**src/rtl/mux2_arb_4b_pkg.sv**
```systemverilog
// Shared types and constants for the two-requester arbiter with a one-entry output buffer.
package mux2_arb_4b_pkg;

    localparam int DATA_W = 4;
    localparam int CNT_W  = 8;

    typedef enum logic [0:0] {
        EMPTY = 1'b0,
        FULL  = 1'b1
    } buf_state_t;

    // Saturating increment: the transfer counter sticks at all-ones instead of wrapping.
    function automatic logic [CNT_W-1:0] sat_inc(input logic [CNT_W-1:0] v);
        return (v == {CNT_W{1'b1}}) ? v : v + {{(CNT_W-1){1'b0}}, 1'b1};
    endfunction

endpackage

```
**src/rtl/mux2_arb_4b_mux.sv**
```systemverilog
// Gate-level 2:1 data mux, DATA_W bits wide: y = sel ? b : a.
module mux2_arb_4b_mux
    import mux2_arb_4b_pkg::*;
(
    input  logic [DATA_W-1:0] a,
    input  logic [DATA_W-1:0] b,
    input  logic              sel,
    output logic [DATA_W-1:0] y
);

    wire              sel_n;
    wire [DATA_W-1:0] a_term;
    wire [DATA_W-1:0] b_term;
    wire [DATA_W-1:0] y_w;

    not u_inv (sel_n, sel);

    genvar i;
    generate
        for (i = 0; i < DATA_W; i++) begin : g_bit
            and u_and_a (a_term[i], a[i], sel_n);
            and u_and_b (b_term[i], b[i], sel);
            or  u_or    (y_w[i], a_term[i], b_term[i]);
        end
    endgenerate

    assign y = y_w;

endmodule

```
**src/rtl/mux2_arb_4b.sv**
```systemverilog
// Two-requester arbiter feeding a one-entry output buffer, round-robin by default.
// Define MUX2_ARB_4B_FIXED_PRIO_EN to replace round-robin with fixed priority (requester 0 wins).
module mux2_arb_4b
    import mux2_arb_4b_pkg::*;
(
    input  logic              clk,
    input  logic              reset,
    input  logic              in0_val,
    input  logic [DATA_W-1:0] in0_data,
    output logic              in0_rdy,
    input  logic              in1_val,
    input  logic [DATA_W-1:0] in1_data,
    output logic              in1_rdy,
    output logic              out_val,
    output logic [DATA_W-1:0] out_data,
    output logic              out_src,
    input  logic              out_rdy,
    output logic [CNT_W-1:0]  xfer_cnt
);

    // Handshake: a transfer happens on any cycle where valid and ready are both 1.
    // Valid never waits on ready; ready here is combinational from the valids,
    // out_rdy, buffer state and priority pointer, never from the payload.

    buf_state_t        state;
    logic              buf_free;
    logic              grant0;
    logic              grant1;
    logic              xfer_in;
    logic [DATA_W-1:0] mux_data;

    // The buffer can accept when empty, or when full and draining this cycle.
    assign buf_free = (state == EMPTY) || out_rdy;

`ifdef MUX2_ARB_4B_FIXED_PRIO_EN
    assign grant0 = in0_val;
    assign grant1 = in1_val & ~in0_val;
`else
    // last_grant = 1 means requester 1 won most recently, so requester 0 wins contention.
    logic last_grant;

    assign grant0 = in0_val & (~in1_val |  last_grant);
    assign grant1 = in1_val & (~in0_val | ~last_grant);

    always_ff @(posedge clk) begin
        if (!reset) begin
            last_grant <= 1'b1;
        end else if (xfer_in) begin
            last_grant <= in1_rdy;
        end
    end
`endif

    assign in0_rdy = reset & buf_free & grant0;
    assign in1_rdy = reset & buf_free & grant1;
    assign xfer_in = in0_rdy | in1_rdy;

    mux2_arb_4b_mux u_mux (
        .a   (in0_data),
        .b   (in1_data),
        .sel (in1_rdy),
        .y   (mux_data)
    );

    always_ff @(posedge clk) begin
        if (!reset) begin
            state    <= EMPTY;
            out_data <= '0;
            out_src  <= 1'b0;
            xfer_cnt <= '0;
        end else if (xfer_in) begin
            state    <= FULL;
            out_data <= mux_data;
            out_src  <= in1_rdy;
            xfer_cnt <= sat_inc(xfer_cnt);
        end else if ((state == FULL) && out_rdy) begin
            state    <= EMPTY;
        end
    end

    assign out_val = (state == FULL);

endmodule

```
**config.mk**
```make
export PLATFORM = ihp-sg13g2
export DESIGN_NAME = mux2_arb_4b
export DESIGN_NICKNAME = d
export VERILOG_FILES = /design/src/rtl/mux2_arb_4b_pkg.sv /design/src/rtl/mux2_arb_4b_mux.sv /design/src/rtl/mux2_arb_4b.sv
export SDC_FILE = /design/constraint.sdc
export NUM_CORES = 1
export LEC_CHECK = 0
export BUFFER_PORTS_ARGS = -buffer_cell sg13g2_buf_2
export CORE_AREA = 20 20 83 86
export CTS_CLUSTER_SIZE = 5
export DETAILED_ROUTE_END_ITERATION = 16
export DIE_AREA = 0 0 103 106
export PLACE_DENSITY = 0.71
export SYNTH_ARGS = -nofsm -noshare
export SYNTH_HDL_FRONTEND = slang
export SYNTH_SLANG_ARGS = --single-unit
```
**constraint.sdc**
```tcl
create_clock -name clk -period 2.4 [get_ports clk]
set_input_delay 0.36 -clock clk [delete_from_list [all_inputs] [get_ports clk]]
set_output_delay 0.36 -clock clk [all_outputs]
set_load 0.02 [all_outputs]
```
==> Word level (Yosys, flattened, before mapping) <==
Index checks and enable logic that the tools add are counted.
{ "op_classes": {"bitwise": 26, "n_reduce_logical": 4, "eq_ne": 1, "muxes": 2, "addsub": 1} }
{ "op_table": {"columns": ["op", "count"], "rows": [
  ["$and A1 B1 Y1", 13],
  ["$add A8 B1 Y8 const B", 1],
  ["$eq A8 B8 Y1 const B", 1],
  ["$or A1 B1 Y1", 7],
  ["$not A1 Y1", 6],
  ["$mux W1", 2],
  ["$reduce_and A2 Y1", 1],
  ["$reduce_bool A2 Y1", 1],
  ["$logic_and A1 B1 Y1", 1],
  ["$logic_or A1 B1 Y1", 1]
]} }
{ "word_totals": {"regBits": 15, "output_inout_bits": 16, "inputBits": 13, "word_cells": 39} }

==> Depth between registers and ports, before layout <==
Gate-level depths: netlist of the first run.
{ "logic_depth": {"depth_word": 7, "mapped_depth": 5, "mapped_depth_nobuf": 5} }

==> By module <==
Synthesis of the first run repeated with hierarchy kept, for this count alone.
{ "unflattened": {"hier_cells": 87, "hier_area_um2": 1473.3} }
{ "modules_own_cells": {"columns": ["mod", "instances", "seq_area_each_um2", "area_per_inst_um2", "cells_per_inst"], "rows": [
  ["mux2_arb_4b", 1, 734.8, 1400.7, 83],
  ["mux2_arb_4b_mux", 1, 0.0, 72.6, 4]
]} }

==> Worst setup path after synthesis of the first run <==
Ideal clock, no wire load.
{ "synth_path": {"kind": "input to output", "start": "in out_rdy", "end": "out in1_rdy", "arrival_ps": 835, "n_path_buf": 0, "path_slack_ps": 1205, "required_ps": 2040, "cell_stages": 3, "cell_sequence": "nand2b_1 nand4_1 inv_1"} }
{ "synth_via": {"elab_chain_len": 3} }
{ "synth_lines": {"columns": ["element", "line", "rtl"], "rows": [
  ["from (decl)", "mux2_arb_4b.sv:17", "input logic out_rdy,"],
  ["$logic_or A1 B1 Y1", "mux2_arb_4b.sv:33", "assign buf_free = (state == EMPTY) || out_rdy;"],
  ["$and A1 B1 Y1 (2 in series)", "mux2_arb_4b.sv:55", "assign in1_rdy = reset & buf_free & grant1;"],
  ["to (decl)", "mux2_arb_4b.sv:13", "output logic in1_rdy,"]
]} }
No other way between the ends.

==> Final worst setup path of the first run <==
{ "layout_path": {"start": "in reset", "end": "out in1_rdy"} }
{ "layout_via": {"elab_chain_len": 2} }
{ "layout_lines": {"columns": ["element", "line", "rtl"], "rows": [
  ["from (decl)", "mux2_arb_4b.sv:7", "input logic reset,"],
  ["$and A1 B1 Y1 (2 in series)", "mux2_arb_4b.sv:55", null]
]} }
No other way between the ends.

==> results of run 1 <==
==> critical path, cell delays in order <==
cell     delay (ns)
buf_2          0.08
buf_1          0.17
nand4_1        0.28
inv_1          0.16
buf_2          0.14
==> placed cells by master (no fill, tap or decap), types with 3 or more instances in the layout <==
master    Yosys  routed
nand2_1      11      11
a21oi_1       9       9
o21ai_1       5       5
buf_2         0      33
inv_1         6       7
nand4_1       5       5
tiehi         1      15
dfrbpq_1     15      15
nand3_1       5       5
nor3_1        4       4
nor2_1        6       6
nor2b_1       3       3
==> path summary, 6_finish.rpt <==
kind,from,end,slack [ns],cells past startpoint
max,reset,in1_rdy,0.85,5
min reg2reg,out_data[0],out_data[0],0.30,2
max reg2reg,xfer_cnt[3],xfer_cnt[5],1.34,4
min,out_data[0],out_data[0],0.30,2
==> sequential cells by signal (all words and copies together), names as in the netlist <==
signal,count
xfer_cnt,8
out_data,4
last_grant,1
out_src,1
out_val,1
==> logic make-up after synthesis <==
group,count (synthesis),synth area share
simple gates,42,0.274
compound gates,18,0.131
flops,15,0.541
buf+inv,8,0.0348
mux,1,0.0134
other cells,1,0.00535
==> routing by layer <==
| metal | vias to the layer above | track usage |
|---|---|---|
| Metal1 | 391 | - |
| Metal2 | 309 | 0.0924 |
| Metal3 | 12 | 0.0652 |
| Metal4 | 2 | 0 |
| Metal5 | - | 0 |
==> where the power goes <==
part	internal, mW	total, mW	switching [mW]
clock network	0.0424	0.0973	0.0549
logic	0.0204	0.0492	0.0288
registers	0.350	0.356	0.00584
total	0.413	0.503	0.0896
==> final cells by class <==
type | instances | area (um2)
Clock buffer | 5 | 45.4
Clock inverter | 1 | 5.44
Fill cell | 235 | 2010
Inverter | 7 | 39.9
Multi-Input combinational cell | 61 | 568
Sequential cell | 15 | 735
Tie cell | 15 | 109
Timing Repair Buffer | 29 | 261
==> results.json, run 1 <==
{
  "status": "completed",
  "cp-end-kind": "output pin",
  "die_w_um": 103,
  "yosysMostFrequentCell": "dfrbpq_1",
  "min_path_type": "flop to flop",
  "antenna_found_initial": 0,
  "io_buffers": 28,
  "route.detailed.drc": 0,
  "cts_buffer_depth": 2,
  "ir_drop_uv": 4340,
  "ys.flop_type": "dfrbpq_1",
  "cts_setup_buffers": 0,
  "synth.distinct_cells": 22,
  "crit_type": "input pin to output pin",
  "powerDensity_nw_per_um2": 285,
  "syn_to_final_growth_pct": 29.9,
  "tns_ns": 0,
  "die_h_um": 106,
  "final.setup_skew_ns": 0.00583,
  "start_util": 0.360,
  "core-area_um2": 3770,
  "synth_top_cell_area_share": 0.541,
  "ys_warn_count": 1,
  "drt_iter0_markers": 57,
  "ys_top_cells_by_area": "dfrbpq_1, a21oi_1, nand2_1",
  "cts_buffers": 5,
  "via_per_inst": 5.37,
  "final_area_um2": 1760,
  "hpwlAfterDp_mm": 2.33,
  "finalCritPeriodShare": 0.647,
  "ys_seq_area_frac": 0.541,
  "place_ws_ns": 0.851,
  "tightest_slew_ns": 0.277,
  "hold_buffers": 0,
  "rsz0062_at_grt": "no",
  "num_vias": 714,
  "fin_util": 0.467,
  "place_congestion": 0.545,
  "track_usage": 0.0384,
  "die-area_um2": 10900,
  "syn_inst": 85,
  "netlist_area_um2": 1360,
  "root_buffer": "buf_2",
  "h-tree-depth": 2,
  "clkTransAtPathRegs_ns": 0.05,
  "placedCellCount": 127,
  "wire_per_inst_um": 21.7,
  "startpoint_type": "input pin",
  "worstPathRequired_ns": 2.04,
  "dr_wl_metal4_um": 60,
  "grt_start_max_net_pins": 9,
  "numClockSinks": 15,
  "grt_pass1_vias": 715,
  "setup_violations": 0,
  "wl_metal3_mm": 1.40,
  "ant_nets": 0,
  "gr-total-overflow": 0,
  "top_layer_used": "Metal5",
  "cts_tree": "built",
  "synthTopCellsByCount": "dfrbpq_1, nand2_1, a21oi_1",
  "clk_latency_ns": 0.18,
  "grt_pass1_wl_mm": 4.37,
  "yosys_register_bits": 15,
  "wl_mm": 2.89,
  "power_uw": 503,
  "diodes": 0,
  "yosys.area.top_type": "dfrbpq_1",
  "final_max_slew_viol_count": 0,
  "drive_gt1_frac": 0.263,
  "fmax_ghz": 0.644,
  "nNetsFinal": 147,
  "min_period_ns": 1.55,
  "drv_fanout": 0,
  "first_pass_iters": 4,
  "syn_area_per_cell_um2": 16.0,
  "metal2_length_mm": 1.43,
  "hold_viol_final": 0,
  "io_pins": 29,
  "whs_ns": 0.297,
  "maxCapViolations": 0,
  "crit_arrival_ns": 1.19,
  "cts_resized": 0,
  "instances_no_fill": 133,
  "dpl_cell_area_um2": 1710,
  "path_max_fanout": 8,
  "p_leak_nw": 132,
  "n_tap_cell": 0,
  "timing.final.ws_setup_ns": 0.847,
  "rows": 16,
  "max_slew_margin": 0.890
}
(Power assumes the default switching activity.)
==> run 2, diff against run 1 <==
- ABC_AREA: default -> 1
- PLACE_DENSITY: 0.71 -> 0.75
- clock period: 2.4 -> 1.4 ns (I/O delays scaled with it)
==> run 2 against run 1 <==
Non-clock buffer count increased by 4. Utilization increased by 2.3 points. Sequential share of layout area decreased by 1.9 points. Sequential cell count unchanged.
==> results.json, run 2 <==
{
  "synth_top_cell_area_share": 0.517,
  "cp-end-kind": "flop",
  "hold_viol_final": 0,
  "p_sw_frac": 0.192,
  "start_util": 0.376,
  "gr-total-overflow": 0,
  "track_usage": 0.0397,
  "largest_register_ffs": 8,
  "yosys.area_share.simple": 0.209,
  "root_buffer": "buf_2",
  "max_stage_delay_ns": 0.25,
  "cts_tree": "built",
  "clkTransAtPathRegs_ns": 0.05,
  "grt_pass1_vias": 728,
  "fillers": 242,
  "synth_compound_area_frac": 0.148,
  "rsz0062_at_grt": "no",
  "core-area_um2": 3770,
  "powerDensity_nw_per_um2": 481,
  "synth_comb_area_leader": "simple AND/OR/NAND/NOR gates",
  "final_max_slew_viol_count": 0,
  "synthMuxAreaShare": 0,
  "first_pass_iters": 4,
  "crit_arrival_ns": 1.27,
  "regArea_um2": 735,
  "syn_inst": 92,
  "die_w_um": 103,
  "crit_slowest_cell": "dfrbpq_1",
  "critical_path.cell_chain": "nand3_1, nor3_2, nand4_1, buf_4, buf_1, nand3_1, a21oi_1",
  "numClockSinks": 15,
  "tns_ns": 0,
  "wire_per_inst_um": 20.2,
  "syn_to_final_growth_pct": 30.1,
  "largestRegisters": "xfer_cnt: 8 flops, out_data: 4 flops",
  "startpoint_type": "flop",
  "antenna_found_initial": 0,
  "die_h_um": 106,
  "grt_start_max_net_pins": 9,
  "io_buffers": 28,
  "ir_drop_uv": 3640,
  "p_sw_uw": 171,
  "nNetsFinal": 157,
  "h-tree-depth": 2,
  "synth.distinct_cells": 19,
  "wl_mm": 2.88,
  "rows": 16,
  "regMostFlops": "xfer_cnt",
  "p_leak_nw": 125,
  "drive_gt1_frac": 0.287,
  "max_slew_margin": 0.931,
  "path_common_cell": "nand3_1",
  "drt_iter0_markers": 68,
  "maxCapViolations": 0,
  "ys.flop_type": "dfrbpq_1",
  "tightest_slew_ns": 0.173,
  "synth_xor_area_frac": 0.0511,
  "path_max_fanout": 6,
  "drv_fanout": 0,
  "route.detailed.drc": 0,
  "fin_util": 0.490,
  "status": "completed",
  "ys_seq_area_frac": 0.517,
  "crit_type": "flop to flop",
  "finalCritPeriodShare": 0.866,
  "cts_buffers": 5,
  "place_congestion": 0.553,
  "power_uw": 889,
  "combinationalPowerShare": 0.120,
  "worstPathRequired_ns": 1.46,
  "n_tap_cell": 0,
  "sequentialPowerShare": 0.691,
  "netlist_area_um2": 1420,
  "final.setup_skew_ns": 0.00599,
  "fmax_ghz": 0.825,
  "cts_buffer_depth": 2,
  "min_path_type": "input pin to flop",
  "setup_violations": 0,
  "syn_area_per_cell_um2": 15.4,
  "final_common_cell": "buf_2",
  "multi_input_area_um2": 581,
  "clk_latency_ns": 0.18,
  "hold_buffers": 0,
  "grt_pass1_wl_mm": 4.52,
  "mostFrequentLayoutCells": "buf_2, nand2_1, dfrbpq_1, tiehi, a21oi_1",
  "die-area_um2": 10900,
  "internal_power_uw": 718,
  "power_frac_clock": 0.189,
  "num_vias": 709,
  "cts_resized": 0,
  "ant_nets": 0,
  "yosys_register_bits": 15,
  "diodes": 0,
  "io_pins": 29,
  "ys_warn_count": 1,
  "yosysMostFrequentCell": "nand2_1",
  "min_period_ns": 1.21,
  "synthTopCellsByCount": "nand2_1, dfrbpq_1, a21oi_1",
  "yosys.area.top_type": "dfrbpq_1",
  "ys_top_cells_by_area": "dfrbpq_1, nand2_1, a21oi_1",
  "via_per_inst": 4.96,
  "hpwlAfterDp_mm": 2.32
}
==> run 2: cell count changes after synthesis, moves of 3 or more <==
cell,previous run,this run
nor2_1,6,2
nor3_1,4,0
a21oi_1,9,13
nor2b_1,3,0
nand2_1,11,18
xnor2_1,0,4
inv_1,6,10
nand3_1,5,9
nand4_1,5,1
==> run 2: power by group through the flow <==
stage | clock network, mW | registers (mW) | logic [mW]
after CTS | 0.176 | 0.614 | 0.108
after global placement | 0 | 0.622 | 0.105
after global routing | 0.195 | 0.615 | 0.118
after detailed placement | 0 | 0.623 | 0.107
after floorplan | 0 | 0.632 | 0.0523
final | 0.168 | 0.614 | 0.107
==> run 2: final timing paths <==
check / slack [ns] / start / endpoint / depth (start not counted)
setup reg to reg: 0.19 / xfer_cnt[0] / xfer_cnt[3] / 7
hold / removal: 0.22 / reset / xfer_cnt[1] / 3
setup / recovery: 0.19 / xfer_cnt[0] / xfer_cnt[3] / 7
hold reg to reg: 0.31 / out_data[2] / out_data[2] / 2
==> run 2: timing repair <==
action                                 CTS  global route
setup buffers                            0             1
setup endpoints to repair                0             2
endpoints found under the hold margin    0             0
==> run 2: cell type report <==
class                      count  area share
timing repair buffer          33       0.161
clock inverter                 1     0.00294
tie                           15      0.0589
sequential                    15       0.397
clock buffer                   5      0.0245
multi-input combinational     62       0.314
inverter                      12      0.0412
==> run 2: through the flow <==
step                cell area (um2)  std cells  worst slack [ns]  hold slack (ns)
floorplan                      1520        106             0.343            0.285
global placement               1780        136             0.187            0.290
detailed placement             1780        136             0.109            0.299
CTS                            1830        142            0.0851            0.214
global route                   1850        143            0.0803            0.198
finish                         1850        143             0.188            0.219
==> run 2: cell families (layout without fill, tap and decap cells) <==
logic type / Yosys count / after routing
buffers and inverters: 14 / 51
other: 1 / 15
xor gates and xnor gates: 5 / 5
AOI/OAI and AO/OA: 22 / 22
and+or+nand+nor: 35 / 35
DFF: 15 / 15
==> run 2: metal layers <==
| metal | up-vias | GRT usage | wire (um) |
|---|---|---|---|
| Metal3 | 2 | 0.0639 | 1300 |
| Metal5 | - | 0 | 0 |
| Metal1 | 401 | - | - |
| Metal2 | 306 | 0.100 | 1570 |
| Metal4 | 0 | 0 | 8 |
==> run 2: worst max-delay path: cells and delay by family (launching register included) <==
kind / cells / cell delay [ns]
buf+inv: 2 / 0.22
compound gates: 1 / 0.07
simple gates: 4 / 0.56
flops: 1 / 0.25
==> run 3, diff against run 2 <==
- RECOVER_POWER: default -> 100
==> run 3 against run 2 <==
Clock skew barely moved. Sequential share of layout area rose by 0.92 points. Critical path depth rose by 4. Combinational power fell by 7%. Clock power barely moved. Critical path type unchanged. Global-route usage did not move. Via count fell by 0.71%. Total power fell by 0.76%. Non-clock buffer count did not move. Routed wire length barely moved. Largest cell class unchanged. Worst hold slack got worse by 0.0011 ns.
==> results.json, run 3 (synthesized netlist as in run 2, its figures left out) <==
{
  "setup_violations": 0,
  "diodes": 0,
  "mostFrequentLayoutCells": "buf_1, nand2_1, buf_2",
  "tightest_slew_ns": 0.171,
  "cts_buffers": 5,
  "status": "completed",
  "crit_type": "flop to flop",
  "fillers": 254,
  "start_util": 0.376,
  "hold_viol_final": 0,
  "track_usage": 0.0397,
  "grt_pass1_vias": 728,
  "rsz0062_at_grt": "no",
  "final.setup_skew_ns": 0.00587,
  "grt_pass1_wl_mm": 4.52,
  "drv_fanout": 0,
  "via_per_inst": 4.92,
  "startpoint_type": "flop",
  "drt_iter0_markers": 77,
  "max_stage_delay_ns": 0.19,
  "final_max_slew_viol_count": 0,
  "nNetsFinal": 157,
  "die-area_um2": 10900,
  "largest_register_ffs": 8,
  "io_buffers": 28,
  "tns_ns": 0,
  "die_w_um": 103,
  "hold_buffers": 0,
  "cp_num_buf_inv": 4,
  "die_h_um": 106,
  "fmax_ghz": 0.838,
  "min_period_ns": 1.19,
  "route.detailed.drc": 0,
  "cts_tree": "built",
  "max_slew_margin": 0.932,
  "h-tree-depth": 2,
  "antenna_found_initial": 0,
  "ir_drop_uv": 3940,
  "maxCapViolations": 0,
  "dpl_cell_area_um2": 1780,
  "path_common_cell": "nand2_1",
  "grt_start_max_net_pins": 9,
  "gr-total-overflow": 0,
  "io_pins": 29,
  "num_vias": 704,
  "final_area_um2": 1810,
  "regMostFlops": "xfer_cnt",
  "cp-end-kind": "flop",
  "root_buffer": "buf_2",
  "numClockSinks": 15,
  "syn_to_final_growth_pct": 27.2,
  "p_leak_nw": 124,
  "wire_per_inst_um": 20.2,
  "reg2reg_setup_slack_ns": 0.21,
  "drive_gt1_frac": 0.154,
  "final_common_cell": "buf_1",
  "path_max_fanout": 8,
  "worstPathRequired_ns": 1.45,
  "clkTransAtPathRegs_ns": 0.05,
  "n_tap_cell": 0,
  "hpwlAfterDp_mm": 2.32,
  "clk_latency_ns": 0.19,
  "powerDensity_nw_per_um2": 488,
  "cts_resized": 0,
  "finalCritPeriodShare": 0.852,
  "place_congestion": 0.553,
  "core-area_um2": 3770,
  "rows": 16,
  "min_path_type": "input pin to flop",
  "critical_path.cell_chain": "nand2_1, nand2_1, inv_1, nand2_1, inv_1, nor2_1, inv_4, buf_1, nand2_2, nand2_1, a21oi_1",
  "first_pass_iters": 4,
  "crit_family": "simple AND/OR/NAND/NOR gates",
  "largestRegisters": "xfer_cnt: 8 flops, out_data: 4 flops",
  "ant_nets": 0,
  "cts_buffer_depth": 2,
  "wl_mm": 2.89,
  "crit_arrival_ns": 1.24,
  "crit_slowest_cell": "dfrbpq_1"
}
run 3: worst register-to-register path, delay by kind of cell (launching register included):
kind                   cells  stage delay (ns)
flip-flops                 1             0.19
buffers and inverters      4             0.32
AND/OR/NAND/NOR            6             0.47
AO/OA/AOI/OAI              1             0.08
run 3: layer usage:
metal | GRT usage | part of all wire | wire (um) | up-vias
Metal1 | - | - | - | 401
Metal2 | 0.100 | 0.55 | 1590 | 301
Metal3 | 0.0639 | 0.45 | 1290 | 2
Metal4 | 0 | 0.0010 | 3 | 0
Metal5 | 0 | 0 | 0 | -
run 3: worst paths after layout:
path	from	to	cells after the start
max	out_val	xfer_cnt[3]	11
min	reset	xfer_cnt[1]	3
max reg2reg	out_val	xfer_cnt[3]	11
min reg2reg	out_data[2]	out_data[2]	2
run 3: repair_timing:
| action | in CTS | in global routing |
|---|---|---|
| endpoints found under the setup margin | 0 | 2 |
| setup buffers | 0 | 1 |
| hold endpoints to repair | 0 | 0 |
run 3: power by group:
part | internal (mW) | switching [mW]
combinational | 0.0363 | 0.0634
clock | 0.0726 | 0.0961
sequential | 0.603 | 0.0105
run 3: through the flow:
| stage | utilization | power [mW] | hold slack (ns) | std cells | worst slack, ns |
|---|---|---|---|---|---|
| finish | 0.479 | 0.882 | 0.218 | 143 | 0.207 |
| global route | 0.479 | 0.922 | 0.198 | 143 | 0.0780 |
| CTS | 0.486 | 0.898 | 0.214 | 142 | 0.0851 |
| detailed placement | 0.473 | 0.730 | 0.299 | 136 | 0.109 |
| global placement | 0.473 | 0.727 | 0.290 | 136 | 0.187 |
| floorplan | - | 0.684 | 0.285 | 106 | 0.343 |
run 3: area by class of cell:
type                    instances  area (um2)  share of cell area
repair buffers                 33         269               0.149
clock buffers                   5        45.4              0.0251
tie cells                      15         109              0.0602
inverters                      12        70.8              0.0392
multi-input cells              62         573               0.317
clock inverters                 1        5.44             0.00301
flip-flops and latches         15         735               0.407
